File: src/rtl/fc_neuron_seq_if.sv
// Bus bundle for fc_neuron_seq: weight-write port, activation stream and result handshake.
// FC_NEURON_SEQ_BIAS_EN widens the address (bias slot at IN) and the accumulator by one bit.
interface fc_neuron_seq_if #(
    parameter int WIDTH   = 8,
    parameter int W_WIDTH = 8,
    parameter int IN      = 84,
    parameter int LANES   = 4
);
`ifdef FC_NEURON_SEQ_BIAS_EN
    localparam int ADDR_W = $clog2(IN + 1);
    localparam int ACC_W  = WIDTH + W_WIDTH + $clog2(IN) + 2;
`else
    localparam int ADDR_W = (IN > 1) ? $clog2(IN) : 1;
    localparam int ACC_W  = WIDTH + W_WIDTH + $clog2(IN) + 1;
`endif

    logic                      w_we;
    logic [ADDR_W-1:0]         w_addr;
    logic signed [W_WIDTH-1:0] w_data;
    logic                      in_valid;
    logic                      in_ready;
    logic [WIDTH*LANES-1:0]    in_data;
    logic                      out_valid;
    logic                      out_ready;
    logic [ACC_W-2:0]          z;
    logic                      busy;

    modport master (
        output w_we, w_addr, w_data, in_valid, in_data, out_ready,
        input  in_ready, out_valid, z, busy
    );

    modport slave (
        input  w_we, w_addr, w_data, in_valid, in_data, out_ready,
        output in_ready, out_valid, z, busy
    );
endinterface

File: src/rtl/fc_neuron_seq.sv
// Time-multiplexed fully-connected neuron: z = ReLU(sum x[i]*w[i]), LANES products per beat.
// Optional bias register (address IN) when FC_NEURON_SEQ_BIAS_EN is defined.
module fc_neuron_seq #(
    parameter int WIDTH   = 8,
    parameter int W_WIDTH = 8,
    parameter int IN      = 84,
    parameter int LANES   = 4
) (
    input  logic             clk,
    input  logic             rst_n,
    fc_neuron_seq_if.slave   io_bus
);
    localparam int BEATS = (IN + LANES - 1) / LANES;
    localparam int PAD   = BEATS * LANES;
    localparam int IDX_W = (PAD > 1) ? $clog2(PAD) : 1;
    localparam int CNT_W = $clog2(BEATS + 1);
`ifdef FC_NEURON_SEQ_BIAS_EN
    localparam int ADDR_W = $clog2(IN + 1);
    localparam int ACC_W  = WIDTH + W_WIDTH + $clog2(IN) + 2;
    localparam int BIAS_W = W_WIDTH + WIDTH;
`else
    localparam int ADDR_W = (IN > 1) ? $clog2(IN) : 1;
    localparam int ACC_W  = WIDTH + W_WIDTH + $clog2(IN) + 1;
`endif

    typedef enum logic [1:0] {ST_IDLE, ST_ACC, ST_DONE} state_t;

    state_t                     r_state;
    state_t                     w_state_nx;
    logic                       r_live;
    logic [CNT_W-1:0]           r_cnt;
    logic signed [ACC_W-1:0]    r_acc;
    logic [ACC_W-2:0]           r_z;
    logic signed [W_WIDTH-1:0]  r_weights [IN];
    logic signed [W_WIDTH-1:0]  w_wpad [PAD];
    logic [IDX_W-1:0]           w_idx;
    logic signed [ACC_W-1:0]    w_base;
    logic signed [ACC_W-1:0]    w_partial;
    logic signed [ACC_W-1:0]    w_sum;
    logic                       w_in_ready;
    logic                       w_accept;
    logic                       w_last;

`ifdef FC_NEURON_SEQ_BIAS_EN
    logic signed [BIAS_W-1:0]   r_bias;
    assign w_base = ACC_W'(r_bias);
`else
    assign w_base = '0;
`endif

    // Pad the weight table to a whole number of beats; tail lanes see weight 0 so their data drops out.
    for (genvar i = 0; i < PAD; i++) begin : g_pad
        if (i < IN) begin : g_w
            assign w_wpad[i] = r_weights[i];
        end else begin : g_z
            assign w_wpad[i] = '0;
        end
    end

    assign w_in_ready = r_live && (r_state != ST_DONE);
    assign w_accept   = io_bus.in_valid && w_in_ready;
    assign w_last     = (r_cnt == CNT_W'(BEATS - 1));

    always_comb begin
        w_partial = '0;
        w_idx     = '0;
        for (int k = 0; k < LANES; k++) begin
            w_idx     = IDX_W'(r_cnt) * IDX_W'(LANES) + IDX_W'(k);
            w_partial = w_partial
                      + ACC_W'($signed({1'b0, io_bus.in_data[k*WIDTH +: WIDTH]}))
                      * ACC_W'(w_wpad[w_idx]);
        end
    end

    assign w_sum = ((r_state == ST_IDLE) ? w_base : r_acc) + w_partial;

    always_ff @(posedge clk or negedge rst_n) begin
        if (!rst_n) begin
            r_state <= ST_IDLE;
        end else begin
            r_state <= w_state_nx;
        end
    end

    always_comb begin
        w_state_nx = r_state;
        case (r_state)
            ST_IDLE, ST_ACC: begin
                if (w_accept) begin
                    w_state_nx = w_last ? ST_DONE : ST_ACC;
                end
            end
            ST_DONE: begin
                if (io_bus.out_ready) begin
                    w_state_nx = ST_IDLE;
                end
            end
            default: w_state_nx = ST_IDLE;
        endcase
    end

    // Weight writes share the IDLE edge with a first beat; that beat still reads the old table.
    always_ff @(posedge clk or negedge rst_n) begin
        if (!rst_n) begin
            r_live <= 1'b0;
            r_cnt  <= '0;
            r_acc  <= '0;
            r_z    <= '0;
            for (int i = 0; i < IN; i++) begin
                r_weights[i] <= '0;
            end
`ifdef FC_NEURON_SEQ_BIAS_EN
            r_bias <= '0;
`endif
        end else begin
            r_live <= 1'b1;
            if (w_accept) begin
                r_acc <= w_sum;
                r_cnt <= r_cnt + CNT_W'(1);
                if (w_last) begin
                    r_z <= w_sum[ACC_W-1] ? '0 : w_sum[ACC_W-2:0];
                end
            end else if ((r_state == ST_DONE) && io_bus.out_ready) begin
                r_acc <= '0;
                r_cnt <= '0;
            end
            if ((r_state == ST_IDLE) && io_bus.w_we) begin
                for (int i = 0; i < IN; i++) begin
                    if (io_bus.w_addr == ADDR_W'(i)) begin
                        r_weights[i] <= io_bus.w_data;
                    end
                end
`ifdef FC_NEURON_SEQ_BIAS_EN
                if (io_bus.w_addr == ADDR_W'(IN)) begin
                    r_bias <= BIAS_W'(io_bus.w_data);
                end
`endif
            end
        end
    end

    assign io_bus.in_ready  = w_in_ready;
    assign io_bus.out_valid = (r_state == ST_DONE);
    assign io_bus.z         = r_z;
    assign io_bus.busy      = (r_state != ST_IDLE);

endmodule

File: src/flat_wrapper.sv
// flat-port wrapper written by rule: the top's interface ports become plain ports
module fc_neuron_seq_flat 
#(
    parameter int WIDTH   = 8,
    parameter int W_WIDTH = 8,
    parameter int IN      = 84,
    parameter int LANES   = 4
)
  (clk, rst_n, io_bus_w_we, io_bus_w_addr, io_bus_w_data, io_bus_in_valid, io_bus_in_data, io_bus_out_ready, io_bus_in_ready, io_bus_out_valid, io_bus_z, io_bus_busy);
  fc_neuron_seq_if #(.WIDTH(WIDTH), .W_WIDTH(W_WIDTH), .IN(IN), .LANES(LANES)) io_bus_i ();
  input  logic clk;
  input  logic rst_n;
  input wire logic [$bits(io_bus_i.w_we)-1:0] io_bus_w_we;
  input wire logic [$bits(io_bus_i.w_addr)-1:0] io_bus_w_addr;
  input wire logic [$bits(io_bus_i.w_data)-1:0] io_bus_w_data;
  input wire logic [$bits(io_bus_i.in_valid)-1:0] io_bus_in_valid;
  input wire logic [$bits(io_bus_i.in_data)-1:0] io_bus_in_data;
  input wire logic [$bits(io_bus_i.out_ready)-1:0] io_bus_out_ready;
  output wire logic [$bits(io_bus_i.in_ready)-1:0] io_bus_in_ready;
  output wire logic [$bits(io_bus_i.out_valid)-1:0] io_bus_out_valid;
  output wire logic [$bits(io_bus_i.z)-1:0] io_bus_z;
  output wire logic [$bits(io_bus_i.busy)-1:0] io_bus_busy;
  assign io_bus_i.w_we = io_bus_w_we;
  assign io_bus_i.w_addr = io_bus_w_addr;
  assign io_bus_i.w_data = io_bus_w_data;
  assign io_bus_i.in_valid = io_bus_in_valid;
  assign io_bus_i.in_data = io_bus_in_data;
  assign io_bus_i.out_ready = io_bus_out_ready;
  assign io_bus_in_ready = io_bus_i.in_ready;
  assign io_bus_out_valid = io_bus_i.out_valid;
  assign io_bus_z = io_bus_i.z;
  assign io_bus_busy = io_bus_i.busy;
  fc_neuron_seq #(.WIDTH(WIDTH), .W_WIDTH(W_WIDTH), .IN(IN), .LANES(LANES)) u_core (.clk(clk), .rst_n(rst_n), .io_bus(io_bus_i));
endmodule
File: config.mk
export PLATFORM = ihp-sg13g2
export DESIGN_NAME = fc_neuron_seq_flat
export DESIGN_NICKNAME = d
export VERILOG_FILES = /design/src/rtl/fc_neuron_seq_if.sv /design/src/rtl/fc_neuron_seq.sv /design/src/flat_wrapper.sv
export SDC_FILE = /design/constraint.sdc
export NUM_CORES = 2
export LEC_CHECK = 0
export ABC_CLOCK_PERIOD_IN_PS = 8500
export BUFFER_PORTS_ARGS = -buffer_cell sg13g2_buf_1
export CAP_MARGIN = 10
export CORE_UTILIZATION = 40
export DETAILED_ROUTE_END_ITERATION = 16
export GPL_ROUTABILITY_DRIVEN = 0
export PLACE_DENSITY = 0.52
export SKIP_LAST_GASP = 1
export SYNTH_ARGS = -nofsm -noshare
export SYNTH_HDL_FRONTEND = slang
export SYNTH_SLANG_ARGS = --single-unit
File: constraint.sdc
create_clock -name clk -period 8.5 [get_ports clk]
set_clock_uncertainty 0.2 [all_clocks]
set_input_delay 1.7 -clock clk [delete_from_list [all_inputs] [get_ports clk]]
set_output_delay 1.7 -clock clk [all_outputs]
set_load 0.05 [all_outputs]
==> out/qor.txt <==
CTS sink count: 727
Via density: 7.08
CTS tree: built
run status: finished with violations
Design Power: 0.0177 W
total gr overflow: 0
CP startpoint kind: flop
GRT Overall Usage: 10.2%
Int Pwr: 0.0107 W
n_taps: 0
Switching Fraction: 39.4%
Pleak: 9460 nW
YS warnings: 1
Metal4 routed WL: 7010 um
vias post-DR: 43000
initial antenna violation count: 1
Fin. Hold Viols: 0
Initial Utilization: 40.3%
Post-DP HPWL: 181000 um
total CTS buffers: 109
drt total wl: 227000 um
Req. time, crit path: 8.53 ns
area post-placement: 94600 um^2
max-fanout violation count: 1
FF+latch count, synth: 727
largest net degree at the start of global routing: 17
Distinct cells, synth: 41
Worst VDD drop: 18.0 mV
cell family with most CP delay: simple AND/OR/NAND/NOR gates
FMAX: 0.127 GHz
setup TNS: 0 ns
Clock power frac: 17.1%
Design Area, Final: 99900 um^2
Avg Cell Area, Syn: 16.0 um^2
I/O pin count: 78
die width: 530 um
pwr dens: 177 nW/um^2
violated checks: fanout limit
syn_nets: 6169
Rows: 130
share of cells above drive strength 1: 3.09%
synthesized area: 98000 um^2
drt pass-1 iters: 5
# port buffers: 77
min Tclk post-route: 7.85 ns
Metal3 WL: 107000 um
slowest stage cell on the critical path: a221oi_1
vias in the first global route: 44000
first-pass GRT wire length: 332000 um
drt initial violations: 2793
CTS clock-pin slew for the worst setup and hold paths: 0.03 ns
Worst-Skew Late Latency: 0.38 ns
Yosys top cell area share: 36.4%
Final #Nets: 6125
Crit Path Category: reg -> reg
wl on Metal2: 112000 um
Net Switching: 0.00698 W
maxcap violations: 0
# DRC: 0
Reg power frac: 27.4%
die area: 281000 um^2
core box area: 243000 um^2
Slew HR: 68.4%
fillcell total: 14700
Syn-to-layout area delta: 1.95%
clock buffer depth: 3
Final ANT Viol Nets: 0
Slew Viols, Final: 0
synth top area cells: dfrbpq_1, mux2_1, xnor2_1
fin crit share: 92.4%
CP arrival: 7.88 ns
hold-fix buffers at CTS: 0
Setup Viol. Count Final: 0
Hold Path Class: reg -> reg
CP endpoint kind: flop
Least-Margin Pin Slew: 0.792 ns
H-tree lvl count: 4
Clock Tree Root: buf_16
cell count after synthesis: 6117
top fanout value on the critical path: 8
DR WL/cell: 37.3 um
CP most frequent cell: o21ai_1
post-synthesis sequential area ratio: 36.4%
cell taking the most area after synthesis: dfrbpq_1
R2R setup slack: 0.65 ns
die height: 530 um
WP buf/inv: 5
combinational power share: 55.6%
Crit path largest cell delay: 0.46 ns
## per-layer routing
metal | share of wire (%) | global-route usage (%)
Metal4 | 3.1 | 0.374
Metal2 | 49 | 23.3
Metal5 | 0.32 | 0.101
Metal3 | 47 | 17.4
## worst reg2reg max path, delay by kind of cell, from the launching register on
family	cells	stage delay [ns]
AND/OR/NAND/NOR	15	3.08
XOR/XNOR	1	0.24
AO/OA/AOI/OAI	18	2.74
buffers and inverters	5	0.93
flip-flops	1	0.36
multiplexers	1	0.16
## timing repair
action                                  CTS  global route
resized for setup                         0             1
endpoints found under the setup margin    0            23
hold endpoints to repair                  0             0
setup buffers                             0            11
## placed cells by master (no fill, tap or decap), types with 6 or more instances in the layout
master,n
a21oi_1,262
and2_1,130
dfrbpq_1,727
a22oi_1,107
nor2b_1,55
xnor2_1,330
nand2b_1,121
inv_1,116
nor4_1,48
a221oi_1,120
or2_1,83
or4_1,24
nand2_2,6
nor3_1,113
o21ai_1,376
nand2_1,497
nand4_1,94
nor2_1,472
nor4_2,9
mux2_1,932
buf_16,114
nand3_1,196
and4_1,21
and3_1,82
or3_1,64
mux4_1,44
nand3b_1,17
a21o_1,126
xor2_1,123
buf_2,29
buf_1,609
## synth_stat cells, drive strengths merged
master / instances
nand2b: 125
nor2b: 56
tiehi: 1
nor4: 57
xor2: 123
inv: 117
nand2: 503
a221oi: 120
and3: 82
or2: 83
nand3b: 17
buf: 798
mux4: 44
a21o: 127
or4: 24
and2: 132
a22oi: 107
nand3: 196
xnor2: 330
dfrbpq: 727
and4: 21
nand4: 94
mux2: 932
a21oi: 267
or3: 64
o21ai: 376
nor3: 118
nor2: 476
## power by group through the flow
stage	logic [W]	clock network, W	registers, W
final	0.00984	0.00302	0.00484
after global routing	0.0109	0.00314	0.00485
after CTS	0.00982	0.00302	0.00485
after detailed placement	0.00980	0	0.00488
after global placement	0.00974	0	0.00488
after floorplan	0.00886	0	0.00486
## layout make-up
type	count	area, um^2	area share [%]
inverter	117	640	0.641
sequential	727	35600	35.7
clock inverter	2	12.7	0.0127
tie	1	7.26	0.00727
antenna	1	5.44	0.00545
multi-input combinational	4474	53700	53.7
clock buffer	114	5170	5.18
timing repair buffer	643	4770	4.78
## worst paths after layout
path	from	to	cells after the start
worst max-delay path	u_core.r_cnt[1]	u_core.io_bus.z[11]	40
worst min-delay path	u_core.io_bus.z[13]	u_core.io_bus.z[13]	2
worst max register to register	u_core.r_cnt[1]	u_core.io_bus.z[11]	40
worst min register to register	u_core.io_bus.z[13]	u_core.io_bus.z[13]	2
max in group asynchronous	rst_n	u_core.r_weights[201]	8
min in group asynchronous	rst_n	u_core.r_weights[380]	1
## cells by family after synthesis
group                     synth area share [%]
and+or+nand+nor                           18.5
buffers and inverters                     8.88
DFF                                       36.4
other                                  0.00741
xor gates and xnor gates                  6.71
AOI/OAI and AO/OA                         10.6
muxes                                     19.0
## per-stage QoR
step | hold slack, ns | util [%] | setup WS [ns] | instances
6_report | 0.0802 | 41.1 | 0.649 | 6079
5_1_grt | 0.101 | 41.1 | -0.00799 | 6079
4_1_cts | 0.0839 | 41.1 | 0.438 | 6067
3_5_place_dp | 0.0770 | 38.9 | 0.384 | 5951
3_3_place_gp | 0.0722 | 38.9 | 0.450 | 5951
2_1_floorplan | 0.0562 | - | 1.22 | 6117
## state kept, by name, summed over array words and instances, names as in the netlist
register and flops:
u_core.r_live 1, u_core.r_state 2, u_core.r_weights 672, u_core.r_acc 24, u_core.r_cnt 5, u_core.io_bus.z 23
(Power assumes the default switching activity.)
